## src/rtl/kulisch_acc_pipe.sv

```systemverilog
// Two-stage exact dot-product accumulator: S1 forms the shifted two's-complement term,
// S2 sums it modulo 2^ACC_WIDTH and emits the result (with sticky overflow) on the last beat.
module kulisch_acc_pipe #(
   parameter int  EXP_IN_A  = 3,
   parameter int  FRAC_IN_A = 2,
   parameter int  EXP_IN_B  = 3,
   parameter int  FRAC_IN_B = 2,
   parameter int  ACC_WIDTH = 32,
   localparam int MW = FRAC_IN_A + FRAC_IN_B + 2,
   localparam int EW = ((EXP_IN_A > EXP_IN_B) ? EXP_IN_A : EXP_IN_B) + 1
) (
   input  logic                 clock,
   input  logic                 resetn,
   input  logic                 in_valid,
   output logic                 in_ready,
   input  logic [MW-1:0]        man_ab,
   input  logic [EW-1:0]        exp_ab,
   input  logic                 sign_ab,
   input  logic                 in_last,
   input  logic                 clear,
   output logic                 out_valid,
   input  logic                 out_ready,
   output logic [ACC_WIDTH-1:0] out_acc,
   output logic                 out_overflow
);

   // Wide enough that no bit of the largest shift is ever lost before the overflow test.
   localparam int XW = ACC_WIDTH + (1 << EW);

   generate
      if (ACC_WIDTH < MW + 1) begin : g_bad_width
         $error("kulisch_acc_pipe: ACC_WIDTH must be at least MW+1");
      end
   endgenerate

   logic [MW:0]          w_mag;
   logic [MW:0]          w_sval;
   logic [XW-1:0]        w_ext;
   logic [XW-1:0]        w_shift;
   logic                 w_neg;
   logic [ACC_WIDTH-1:0] w_term;
   logic                 w_term_ovf;

   assign w_mag   = {1'b0, man_ab};
   assign w_sval  = sign_ab ? -w_mag : w_mag;
   assign w_ext   = {{(XW-MW-1){w_sval[MW]}}, w_sval};
   assign w_shift = w_ext << exp_ab;
   assign w_neg   = sign_ab && (man_ab != '0);
   assign w_term  = w_shift[ACC_WIDTH-1:0];
   // Every bit from the kept MSB upward must equal the true sign, else the term did not fit.
   assign w_term_ovf = |(w_shift[XW-1:ACC_WIDTH-1] ^ {(XW-ACC_WIDTH+1){w_neg}});

   logic                 r_s1_vld, r_s1_tovf, r_s1_last;
   logic [ACC_WIDTH-1:0] r_s1_term;
   logic                 r_s2_vld, r_s2_tovf, r_s2_last;
   logic [ACC_WIDTH-1:0] r_s2_term;
   logic [ACC_WIDTH-1:0] r_acc;
   logic                 r_ovf;
   logic                 r_out_vld;
   logic [ACC_WIDTH-1:0] r_out_acc;
   logic                 r_out_ovf;

   logic [ACC_WIDTH-1:0] w_sum;
   logic                 w_add_ovf;
   logic                 w_ovf_nxt;
   logic                 w_stall;
   logic                 w_accept;
   logic                 w_load;

   assign w_sum     = r_acc + r_s2_term;
   assign w_add_ovf = (r_acc[ACC_WIDTH-1] == r_s2_term[ACC_WIDTH-1]) &&
                      (w_sum[ACC_WIDTH-1] != r_acc[ACC_WIDTH-1]);
   assign w_ovf_nxt = r_ovf | r_s2_tovf | w_add_ovf;

   // Only a finished dot product blocked behind an unconsumed result stops the pipe.
   assign w_stall  = r_out_vld && !out_ready && r_s2_vld && r_s2_last;
   assign w_accept = in_valid && !w_stall;
   assign w_load   = r_s2_vld && r_s2_last && !w_stall && !clear;

   assign in_ready     = !w_stall;
   assign out_valid    = r_out_vld;
   assign out_acc      = r_out_acc;
   assign out_overflow = r_out_ovf;

   always_ff @(posedge clock) begin
      if (!resetn) begin
         r_s1_vld  <= 1'b0;
         r_s1_tovf <= 1'b0;
         r_s1_last <= 1'b0;
         r_s1_term <= '0;
         r_s2_vld  <= 1'b0;
         r_s2_tovf <= 1'b0;
         r_s2_last <= 1'b0;
         r_s2_term <= '0;
         r_acc     <= '0;
         r_ovf     <= 1'b0;
         r_out_vld <= 1'b0;
         r_out_acc <= '0;
         r_out_ovf <= 1'b0;
      end else begin
         // clear kills both in-flight beats so no part of the aborted sum survives
         if (clear) begin
            r_s1_vld <= 1'b0;
            r_s2_vld <= 1'b0;
            r_acc    <= '0;
            r_ovf    <= 1'b0;
         end else if (!w_stall) begin
            r_s1_vld  <= w_accept;
            r_s1_term <= w_term;
            r_s1_tovf <= w_term_ovf;
            r_s1_last <= in_last;
            r_s2_vld  <= r_s1_vld;
            r_s2_term <= r_s1_term;
            r_s2_tovf <= r_s1_tovf;
            r_s2_last <= r_s1_last;
            if (r_s2_vld) begin
               r_acc <= r_s2_last ? '0 : w_sum;
               r_ovf <= r_s2_last ? 1'b0 : w_ovf_nxt;
            end
         end

         if (w_load) begin
            r_out_vld <= 1'b1;
            r_out_acc <= w_sum;
            r_out_ovf <= w_ovf_nxt;
         end else if (out_ready) begin
            r_out_vld <= 1'b0;
         end
      end
   end

endmodule

```

## config.mk

```make
export PLATFORM = ihp-sg13g2
export DESIGN_NAME = kulisch_acc_pipe
export DESIGN_NICKNAME = d
export VERILOG_FILES = /design/src/rtl/kulisch_acc_pipe.sv
export SDC_FILE = /design/constraint.sdc
export NUM_CORES = 1
export LEC_CHECK = 0
export BUFFER_PORTS_ARGS = -buffer_cell sg13g2_buf_2
export CORE_ASPECT_RATIO = 1.2
export CORE_UTILIZATION = 54
export DETAILED_ROUTE_END_ITERATION = 7
export PLACE_DENSITY = 0.73
export SETUP_SLACK_MARGIN = 0.2
export SYNTH_ARGS = -nofsm -noshare
export SYNTH_HDL_FRONTEND = slang
export SYNTH_SLANG_ARGS = --single-unit
export TNS_END_PERCENT = 20
```

## constraint.sdc

```tcl
create_clock -name clock -period 2.4 [get_ports clock]
set_input_delay 0 -clock clock [delete_from_list [all_inputs] [get_ports clock]]
set_output_delay 0 -clock clock [all_outputs]
set_load 0.03 [all_outputs]
```

# After elaboration in Yosys (flattened, before gate mapping)
# Index checks and enable logic that the tools add are counted.
# op_classes
n_addsub	2
multipliers	0
div	0
order_cmp	0
eq_ne	2
shifts	1
n_mux	5
n_bitwise	6
reduce_logical	18
# op_table
cell	n
$shl 48x4->48	1
$add 32x32->32	1
$mux 32	1
$reduce_or 17->1	1
$xor 17x17->17	1
$logic_and 1x1->1	9
$mux 7	1
$neg 6->7	1
$reduce_bool 6->1	1
$reduce_and 2->1	2
$logic_not 1->1	3
$mux 1	3
$not 1->1	3
$or 1x1->1	2
$reduce_bool 2->1	1
$reduce_or 2->1	1
$eq 1x1->1	1
$ne 1x1->1	1
# word_totals
register_bits	137
latch_bits	0
ram_bits	0
rom_bits	0
in_bits	17
out_inout_bits	35
wordCells	47
n_memories	0

# Longest topological paths before layout
# Gate-level depths: netlist of run 1.
# depth
depth_word	8
depth_mapped	13
ltp_nobuf	10

# Least setup slack after synthesis of run 1
# Ideal clock, no wire load.
# synth_timing
path_type	reg2reg
startpoint	register r_acc[10]
endpoint	register r_out_acc[27], in the netlist out_acc[27]
setup_ps	126
t_arrival_ps	1770
required_time_ps	2274
path_slack_ps	504
stages_incl_launch_ff	12
n_path_buf	1
synth_period_minus_slack_ps	1896
cell_sequence	dfrbpq_1 -> buf_8 -> xor2_1 -> nand3b_1 -> nor4_2 -> and4_2 -> o21ai_1 -> a221oi_1 -> o21ai_1 -> a221oi_1 -> or4_1 -> nand3_1
# synth_between
elab_chain_cells	1
# synth_lines
element	line	text
start, declared	57	logic [ACC_WIDTH-1:0] r_acc;
start signal, assigned	117	r_acc <= r_s2_last ? '0 : w_sum;
$add 32x32->32	70	assign w_sum = r_acc + r_s2_term;
end signal, assigned	124	r_out_acc <= w_sum;
end, declared	60	logic [ACC_WIDTH-1:0] r_out_acc;
# No other way between the ends.
# A chain may end at the register's enable or synchronous reset.

# Final worst setup path of run 1
# layout_timing
startpoint	register r_s2_term[10]
endpoint	register r_out_acc[28], in the netlist out_acc[28]
# layout_between
elab_chain_cells	1
# layout_lines
element	line	text
start, declared	56	logic [ACC_WIDTH-1:0] r_s2_term;
start signal, assigned	113	r_s2_term <= r_s1_term;
$add 32x32->32	70	
# No other way between the ends.

==> results by group, run 1 <==
Yosys
  – Post-synth top area cell: dfrbpq_1
  – Simple-Gate Fraction of Synth Area: 0.275
  – Primary FF master, synth: dfrbpq_1
  – Post-synthesis mux area share: 0.0156
  – Mapped Cells: 1002
  – Xor-xnor portion of the synthesized cell area: 0.0509
  – Seq cells post-synth: around 120
  – Synth top area share: 0.403
  – Synth area leaders: dfrbpq_1 (40%), nand2_1 (7.6%), a21oi_1 (7.3%)
  – Cell Area, Synth: about 14000 µm²
  – Avg Cell Area, Syn: 13.9 µm²
  – Compound-Gate Fraction of Synth Area: 0.178
  – Yosys cell types: 35
  – Synth warn: 1
  – Sequential share of the synthesized area: 0.403
  – Largest family of logic cells by synthesized area: simple AND/OR/NAND/NOR gates

Routing
  – Routed WL: ~27 mm
  – DR WL/cell: roughly 22 µm
  – Pre-antenna DRT Iters: 5
  – Post-route ant nets: 0
  – DRT iter0 DRCs: approximately 460
  – Via density: between 5 and 6
  – DRC viols: 0
  – Total number of vias: about 7300

STA
  – Final setup skew: between 8 and 9 ps
  – Final Hold Fails: 0
  – Post-layout minimum cycle time: between 2000 and 2500 ps
  – Max-slew violation count: 0
  – Unrepaired setup endpoints after global routing: yes
  – Crit share post-route: 0.883
  – TNS Setup: 0 ps
  – Achievable frequency: between 400 and 500 MHz
  – Setup violators final: 0
  – WHS: between 100 and 150 ps
  – Max-fanout violation count: 1
  – Slew margin rel.: 0.842
  – Worst-Margin Slew: between 300 and 400 ps

Clock tree
  – Reg clk slew, reported paths: around 20 ps
  – Clock tree buffer depth: 3
  – Insertion delay to the later sink of the worst-skew pair: approximately 370 ps
  – Total CTS buffers: between 40 and 50
  – Clock tree root buffer cell: buf_8
  – Clk sinks: roughly 120
  – Htree depth: 5
  – CTS tree: built

Floorplanning
  – Num ports: 52
  – Chip width: 182 µm
  – Core ar.: between 20000 and 30000 µm²
  – Die Y: approximately 210 µm
  – Full die area: around 38000 µm²
  – Initial Utilization: 0.549
  – FP Rows: 46
  – Tapcell count: 0

Critical path
  – Setup crit end kind: flip-flop
  – Crit-path cells: xor2_1 > nand3b_1 > nor4_2 > and4_2 > o21ai_1 > a221oi_1 > a22oi_1 > buf_4 > mux2_1 > or4_1 > nand3_1
  – Cells on worst reg2reg path: 11
  – Worst reg2reg path startpoint: r_s2_term[10]
  – CP max FO: 6
  – R2r setup slk: ~280 ps
  – Crit-path slowest cell: and4_2
  – Critical path's top delay family: simple AND/OR/NAND/NOR gates
  – Crit path largest cell delay: around 250 ps
  – Worst Path Arrival: about 2400 ps
  – Worst path depth: 11
  – Reg2reg end: out_acc[28]
  – Buf/Inv on CP: 1
  – CP Launch Type: flip-flop
  – WP data required: 2650 ps
  – WS Path Type: reg -> reg

Place
  – PortBufs: 51
  – Dpl hpwl: about 21 mm
  – Placed Area: roughly 15000 µm²
  – Final GP Congestion: between 0.4 and 0.5

Final layout
  – Cell area after layout: 16700 µm²
  – Nets: ~1200
  – Most frequent cells in the layout: nand2_1 (146), tiehi (115), dfrbpq_1 (113), a21oi_1 (112), nor2_1 (110)
  – Diodes inserted: 0
  – P&R area growth vs syn: 19.6%
  – Most common cell after layout, fill and taps aside: nand2_1
  – Share of cells above drive strength 1: 0.0967

GRT
  – Aggregate global routing overflow: 0
  – Vias in the first global route: 7190
  – Initial antenna violation count: 0
  – Largest net degree at the start of global routing: 17
  – Global-route wire length before repair: approximately 44 mm
  – Tot GR Track Use: 0.0964

Power
  – Pleak: between 600 and 700 nW
  – Pwr Total: between 0.005 and 0.006 W
  – Power Density: between 300 and 400 nW/µm²
  – Worst vdd ir: between 5 and 6 mV

Worst hold path
  – Hold_sp: man_ab[0]
  – WHS Path Cells: 5
  – Hold Path Class: in -> reg
  – Destination of the worst hold path: r_s1_term[0]

Flow run
  – Max Cap Violations: 0

Run status
  – Status: finished with violations
  – Failing checks: max-fanout violations
state kept, by name, indices dropped and copies added, names as in the netlist, 22 cells and up:
name and count:
out_acc 32, r_s1_term 22, r_s2_term 22, r_acc 32
where the power goes:
group / total (W) / switching [W] / internal, W
clock: 0.00277 / 0.000779 / 0.00199
sequential: 0.00266 / 0.0000179 / 0.00264
combinational: 0.000244 / 0.000162 / 0.0000818
how the worst max path moves through the flow:
stage,startpoint,endpoint
finish,r_s2_term[10],out_acc[28]
detailed placement,r_s2_term[15],out_acc[27]
CTS,r_s2_term[15],r_acc[24]
global route,r_s2_term[15],r_ovf
global placement,r_acc[2],out_acc[27]
floorplan,r_acc[10],out_acc[27]
layer usage:
| metal | global-route usage | wire [µm] | up-vias | share of wire |
|---|---|---|---|---|
| Metal1 | - | - | 3862 | - |
| Metal2 | 0.259 | 15100 | 3157 | 0.55 |
| Metal3 | 0.136 | 10600 | 239 | 0.39 |
| Metal4 | 0.00527 | 1590 | 0 | 0.058 |
| Metal5 | 0 | 0 | - | 0 |
area by class of cell:
class / instances / area [µm²]
clock buffers: 49 / 1500
clock inverters: 13 / 70.8
inverters: 32 / 178
tie cells: 115 / 835
flip-flops and latches: 115 / 5640
multi-input cells: 763 / 7250
repair buffers: 144 / 1230
fillers: 1340 / 8750
logic make-up (layout without fill, tap and decap cells):
family	after synthesis	in the layout
other	1	115
xor gates and xnor gates	49	49
muxes	12	12
buffers and inverters	123	238
DFF	115	115
AOI/OAI and AO/OA	249	249
and+or+nand+nor	453	453
tightest hold or removal path, cell delays in order:
cell	delay [ps]
buf_2	90
nor2b_1	110
and2_1	110
nand3_1	60
a21oi_1	70
repair_timing:
| action | in CTS | in global routing |
|---|---|---|
| setup buffers | 1 | 12 |
| hold buffers | 8 | 0 |
| resized for setup | 0 | 4 |
| cloned | 0 | 0 |
| endpoints found under the hold margin | 17 | 0 |
| setup endpoints to repair | 2 | 21 |
| pin swaps | 1 | 13 |
cells in the mapped netlist (all sizes together), types with 19 or more instances:
library cell and count:
a21o 20, a21oi 112, a22oi 32, and2 24
buf 91, dfrbpq 115, inv 32, nand2 148
nand2b 19, nand3 46, nor2 110, nor3 35
o21ai 68, xnor2 41
per-stage QoR:
step	util	worst slack, ps	instances
after floorplan	-	504	1116
after global placement	0.584	216	1148
after detailed placement	0.584	136	1148
after CTS	0.652	229	1219
after global routing	0.656	142	1231
final	0.656	281	1231
Power figures use the tool's default switching activity.
==> run 2, diff against run 1 <==
--- a/config.mk
+++ b/config.mk
@@ -7,9 +7,11 @@
 export LEC_CHECK = 0
 export BUFFER_PORTS_ARGS = -buffer_cell sg13g2_buf_2
 export CORE_ASPECT_RATIO = 1.2
-export CORE_UTILIZATION = 54
+export CORE_UTILIZATION = 35
 export DETAILED_ROUTE_END_ITERATION = 7
-export PLACE_DENSITY = 0.73
+export MAX_ROUTING_LAYER = Metal4
+export PLACE_DENSITY = 0.5
+export REMOVE_ABC_BUFFERS = 1
 export SETUP_SLACK_MARGIN = 0.2
 export SYNTH_ARGS = -nofsm -noshare
 export SYNTH_HDL_FRONTEND = slang
==> results by group, run 2 (synthesis gave the netlist of run 1 again) <==
Power
  – Power Density: 338 nW/µm² (-0.28%)
  – Pleak: 1460 nW (+130%)
  – Pwr Total: 0.00568 W (+0.24%)
  – Worst vdd ir: 8.92 mV (+72%)

Floorplanning
  – Tapcell count: 0 (unchanged)
  – Chip width: 217 µm (+20%)
  – Num ports: 52 (unchanged)
  – FP Rows: 57 (+24%)
  – Initial Utilization: 0.356 (-0.192)
  – Full die area: 55200 µm² (+44%)
  – Core ar.: 39200 µm² (+54%)
  – Die Y: 254 µm (+20%)

GRT
  – Vias in the first global route: 7297 (+1.5%)
  – Initial antenna violation count: 0 (unchanged)
  – Largest net degree at the start of global routing: 17 (unchanged)
  – Tot GR Track Use: 0.0974 (+0.000932)
  – Aggregate global routing overflow: 0 (unchanged)
  – Global-route wire length before repair: 45.5 mm (+3.4%)

Final layout
  – Fill count: 2539 (+89%)
  – Multi-input gate area: 7260 µm² (+0.20%)
  – P&R area growth vs syn: 20.2%
  – Most frequent cells in the layout: nand2_1 (146), tiehi (115), dfrbpq_1 (114), a21oi_1 (111), nor2_1 (108)
  – Final Util: 0.428 (-0.228)
  – Sequential cell area: 5640 µm² (about the same)
  – Share of cells above drive strength 1: 0.0977 (+0.000990)
  – Nets: 1245 (+0.65%)
  – Most common cell after layout, fill and taps aside: nand2_1
  – Diodes inserted: 0 (unchanged)

Run status
  – Status: finished with violations
  – Failing checks: max-fanout violations

STA
  – Crit share post-route: 0.873 (-0.00966)
  – Final setup skew: 6.30 ps (-2.38 ps)
  – Post-layout minimum cycle time: 2100 ps (-23.2 ps)
  – Achievable frequency: 477 MHz (+1.1%)
  – Setup violators final: 0 (unchanged)
  – Worst-Margin Slew: 524 ps (+129 ps)
  – Final Hold Fails: 0 (unchanged)
  – Max-fanout violation count: 1 (unchanged)
  – TNS Setup: 0 ps (unchanged)
  – Unrepaired setup endpoints after global routing: yes
  – Slew margin rel.: 0.791 (-0.0513)
  – Max-slew violation count: 0 (unchanged)

Clock tree
  – Insertion delay to the later sink of the worst-skew pair: 370 ps (about the same)
  – Clock tree root buffer cell: buf_8
  – Htree depth: 5 (unchanged)
  – CTS tree: built
  – Total CTS buffers: 49 (unchanged)
  – Clk sinks: 115 (unchanged)
  – Reg clk slew, reported paths: 20 ps (about the same)
  – Clock tree buffer depth: 3 (unchanged)

Flow run
  – Max Cap Violations: 0 (unchanged)

Critical path
  – CP max FO: 6 (unchanged)
  – WS Path Type: reg -> reg
  – R2r setup slk: 300 ps (+20 ps)
  – Cells on worst reg2reg path: 11 (unchanged)
  – WP data required: 2640 ps (about the same)
  – Worst Path Arrival: 2340 ps (-30 ps)
  – CP Launch Type: flip-flop
  – Setup crit end kind: flip-flop
  – Worst reg2reg path startpoint: r_acc[14]
  – Reg2reg end: r_acc[22]

Routing
  – Pre-antenna DRT Iters: 5 (unchanged)
  – DRT iter0 DRCs: 386 (-16%)
  – WL Metal3: 12.2 mm (+15%)
  – Total number of vias: 7258 (unchanged)
  – Metal4 WL: 1.06 mm (-34%)
  – DRC viols: 0 (unchanged)
  – Routed WL: 29.0 mm (+6.0%)
  – Post-route ant nets: 0 (unchanged)
  – Via density: 5.86 (-0.65%)
  – DRT Metal2 WL: 15.8 mm (+4.1%)
  – DR WL/cell: 23.4 µm (+5.3%)

Worst hold path
  – Hold_sp: exp_ab[2]
  – Hold Path Class: in -> reg
  – Destination of the worst hold path: r_s1_term[16]
  – WHS Path Cells: 6 (+1)

Place
  – PortBufs: 51 (unchanged)
  – Dpl hpwl: 22.6 mm (+9.5%)
  – Final GP Congestion: 0.621 (+27%)
run 2: worst max path at each step:
stage                             start  slack, ps  depth (start not counted)           to
final                         r_acc[14]        300                         11    r_acc[22]
after global placement         r_acc[3]        300                         10  out_acc[27]
after detailed placement  r_s2_term[15]        260                         10    r_acc[24]
after CTS                      r_acc[3]        230                         10    r_acc[22]
after floorplan               out_valid       -150                          6  out_acc[30]
after global routing          r_acc[15]        160                         13  out_acc[27]
run 2: power breakdown:
| part | internal, W | switching (W) | total [W] |
|---|---|---|---|
| registers | 0.00264 | 0.0000172 | 0.00266 |
| clock network | 0.00199 | 0.000792 | 0.00278 |
| logic | 0.0000828 | 0.000162 | 0.000245 |
run 2: per-stage QoR:
stage	hold WS [ps]	worst slack, ps	cells	cell area [µm²]
2_1_floorplan	86.5	-147	1025	13900
3_3_place_gp	184	298	1153	14900
3_5_place_dp	184	261	1153	14900
4_1_cts	6.25	227	1224	16600
5_1_grt	39.6	158	1239	16800
6_report	31.0	304	1239	16800
run 2: layer usage:
layer,part of all wire,up-vias,global-route usage
Metal3,0.42,135,0.108
Metal4,0.036,0,0.00104
Metal5,0,-,-
Metal2,0.54,3253,0.180
Metal1,-,3870,-
run 2: cell type report:
type | instances | share of cell area
Tie cell | 115 | 0.0497
Timing Repair Buffer | 152 | 0.0778
Clock inverter | 13 | 0.00421
Sequential cell | 115 | 0.336
Inverter | 32 | 0.0107
Multi-Input combinational cell | 763 | 0.432
Clock buffer | 49 | 0.0896
run 2: timing repair:
action,4_1_cts,5_1_grt
hold buffers,9,0
resized for setup,0,8
endpoints found under the setup margin,0,22
hold endpoints to repair,17,0
setup buffers,0,15
run 2: critical path, cell delays in order (launching register included):
cell and delay, ps:
dfrbpq_1 240, xnor2_1 150, nor4_2 240, nand4_1 150, buf_2 120, nand2_2 50
o21ai_1 140, a221oi_1 270, nor2_1 170, xnor2_1 170, mux2_1 200, a21oi_1 60
==> run 3, diff against run 2 <==
==> constraint.sdc (replaced) <==
create_clock -name clock -period 2.4 [get_ports clock]
set_input_delay 0.12 -clock clock [delete_from_list [all_inputs] [get_ports clock]]
set_output_delay 0.12 -clock clock [all_outputs]
set_load 0.03 [all_outputs]
==> results by group, run 3 (synthesis gave the netlist of run 1 again) <==
STA
  – Max-slew violation count: 0 (unchanged)
  – Post-layout minimum cycle time: 2100 ps (+5.80 ps)
  – Setup violators final: 0 (unchanged)
  – Achievable frequency: 476 MHz (-0.28%)
  – Worst setup margin: 298 ps (-5.80 ps)
  – Unrepaired setup endpoints after global routing: no
  – Worst-Margin Slew: 517 ps (-6.98 ps)
  – WHS: 28.0 ps (-2.93 ps)
  – Crit share post-route: 0.876 (+0.00242)
  – Final Hold Fails: 0 (unchanged)
  – Slew margin rel.: 0.794 (+0.00278)
  – TNS Setup: 0 ps (unchanged)
  – Final setup skew: 5.44 ps (-0.855 ps)
  – Max-fanout violation count: 1 (unchanged)

Place
  – Worst slack at placement: 245 ps (-16.0 ps)
  – PortBufs: 51 (unchanged)
  – Placed cells: 1152 (-0.087%)
  – Dpl hpwl: 22.7 mm (+0.47%)
  – Final GP Congestion: 0.623 (+0.32%)

Routing
  – Top Metal Used: Metal4
  – DR WL/cell: 23.5 µm (+0.49%)
  – Routed WL: 29.1 mm (+0.25%)
  – DRT Metal2 WL: 15.9 mm (+1.1%)
  – DRC viols: 0 (unchanged)
  – DRT iter0 DRCs: 349 (-9.6%)
  – Pre-antenna DRT Iters: 6 (+1)
  – Metal4 WL: 964 µm (-8.6%)
  – Post-route ant nets: 0 (unchanged)
  – Via density: 5.87 (+0.13%)
  – WL Metal3: 12.2 mm (about the same)
  – Total number of vias: 7250 (-0.11%)

Floorplanning
  – Chip width: 217 µm (unchanged)
  – Die Y: 254 µm (unchanged)
  – Initial Utilization: 0.356 (unchanged)
  – Core ar.: 39200 µm² (unchanged)
  – Full die area: 55200 µm² (unchanged)
  – Num ports: 52 (unchanged)
  – FP Rows: 57 (unchanged)
  – Tapcell count: 0 (unchanged)

Final layout
  – Sequential cell area: 5650 µm² (+0.19%)
  – Most common cell after layout, fill and taps aside: nand2_1
  – Multi-input gate area: 7280 µm² (+0.20%)
  – Nets: 1242 (-0.24%)
  – Share of cells above drive strength 1: 0.107 (+0.00914)
  – P&R area growth vs syn: 20.0%
  – Diodes inserted: 0 (unchanged)
  – Final non-filler cell total: 1236 (-0.24%)
  – Most frequent cells in the layout: nand2_1 (143), tiehi (115), a21oi_1 (110), nor2_1 (108), dfrbpq_1 (108)
  – Fill count: 2512 (-1.1%)

Run status
  – Failing checks: max-fanout violations
  – Status: finished with violations

Clock tree
  – Clock tree buffer depth: 3 (unchanged)
  – Clk sinks: 115 (unchanged)
  – Htree depth: 5 (unchanged)
  – Clock tree root buffer cell: buf_8
  – CTS tree: built
  – Total CTS buffers: 49 (unchanged)
  – Reg clk slew, reported paths: 20 ps (about the same)
  – Insertion delay to the later sink of the worst-skew pair: 370 ps (about the same)

Critical path
  – WS Path Type: reg -> reg
  – CP max FO: 4 (-2)
  – Worst Path Arrival: 2350 ps (about the same)
  – WP data required: 2650 ps (about the same)
  – CP Launch Type: flip-flop
  – Setup crit end kind: flip-flop

GRT
  – Global-route wire length before repair: 45.5 mm (+0.16%)
  – Tot GR Track Use: 0.0973 (about the same)
  – Aggregate global routing overflow: 0 (unchanged)
  – Vias in the first global route: 7161 (-1.9%)
  – Largest net degree at the start of global routing: 17 (unchanged)
  – Initial antenna violation count: 0 (unchanged)

Power
  – Worst vdd ir: 5.47 mV (-39%)
  – Pleak: 1470 nW (+0.48%)
  – Power Density: 339 nW/µm² (+0.14%)

Worst hold path
  – Hold Path Class: in -> reg

Flow run
  – Max Cap Violations: 0 (unchanged)
==> run 3: where the power goes <==
group	total (W)	switching [W]	internal (W)
Clock	0.00278	0.000789	0.00199
Sequential	0.00266	0.0000174	0.00264
Combinational	0.000241	0.000162	0.0000794
==> run 3: metrics by stage <==
step / area, µm² / utilization / total power [W]
detailed placement: 14900 / 0.380 / 0.00291
global route: 16800 / 0.427 / 0.00586
finish: 16800 / 0.427 / 0.00568
CTS: 16600 / 0.423 / 0.00571
global placement: 14900 / 0.380 / 0.00291
floorplan: 13900 / - / 0.00282
==> run 3: worst paths after layout <==
check	from	endpoint	slack (ps)	cells after the start
worst min register to register	r_s1_vld	r_s2_vld	280	2
worst max register to register	r_acc[3]	r_acc[24]	300	11
worst min-delay path	exp_ab[3]	r_s1_term[8]	30	4
worst max-delay path	r_acc[3]	r_acc[24]	300	11
==> run 3: area by class of cell <==
| cell class | count | share of cell area |
|---|---|---|
| Sequential cell | 115 | 0.337 |
| Multi-Input combinational cell | 763 | 0.434 |
| Tie cell | 115 | 0.0498 |
| Inverter | 32 | 0.0107 |
| Clock buffer | 49 | 0.0898 |
| Timing Repair Buffer | 149 | 0.0741 |
| Clock inverter | 13 | 0.00422 |
==> run 3: timing repair <==
action / CTS / global route
hold buffers: 6 / 0
setup endpoints to repair: 0 / 23
gates resized for setup: 0 / 18
setup buffers: 0 / 16
hold endpoints to repair: 9 / 0
==> run 3: worst max-delay path, stage by stage, from the launching register on <==
cell and delay (ps):
dfrbpq_1 200, a22oi_1 160, nand4_1 160, a21o_2 190, and4_2 120, nor3_1 240
a221oi_1 150, buf_2 120, nor2_1 170, mux2_1 240, o21ai_1 100, and3_1 130
==> run 3: routing by layer <==
| metal | global-route usage | vias to the layer above |
|---|---|---|
| Metal1 | - | 3865 |
| Metal2 | 0.182 | 3269 |
| Metal3 | 0.106 | 116 |
| Metal4 | 0.00112 | 0 |
| Metal5 | - | - |
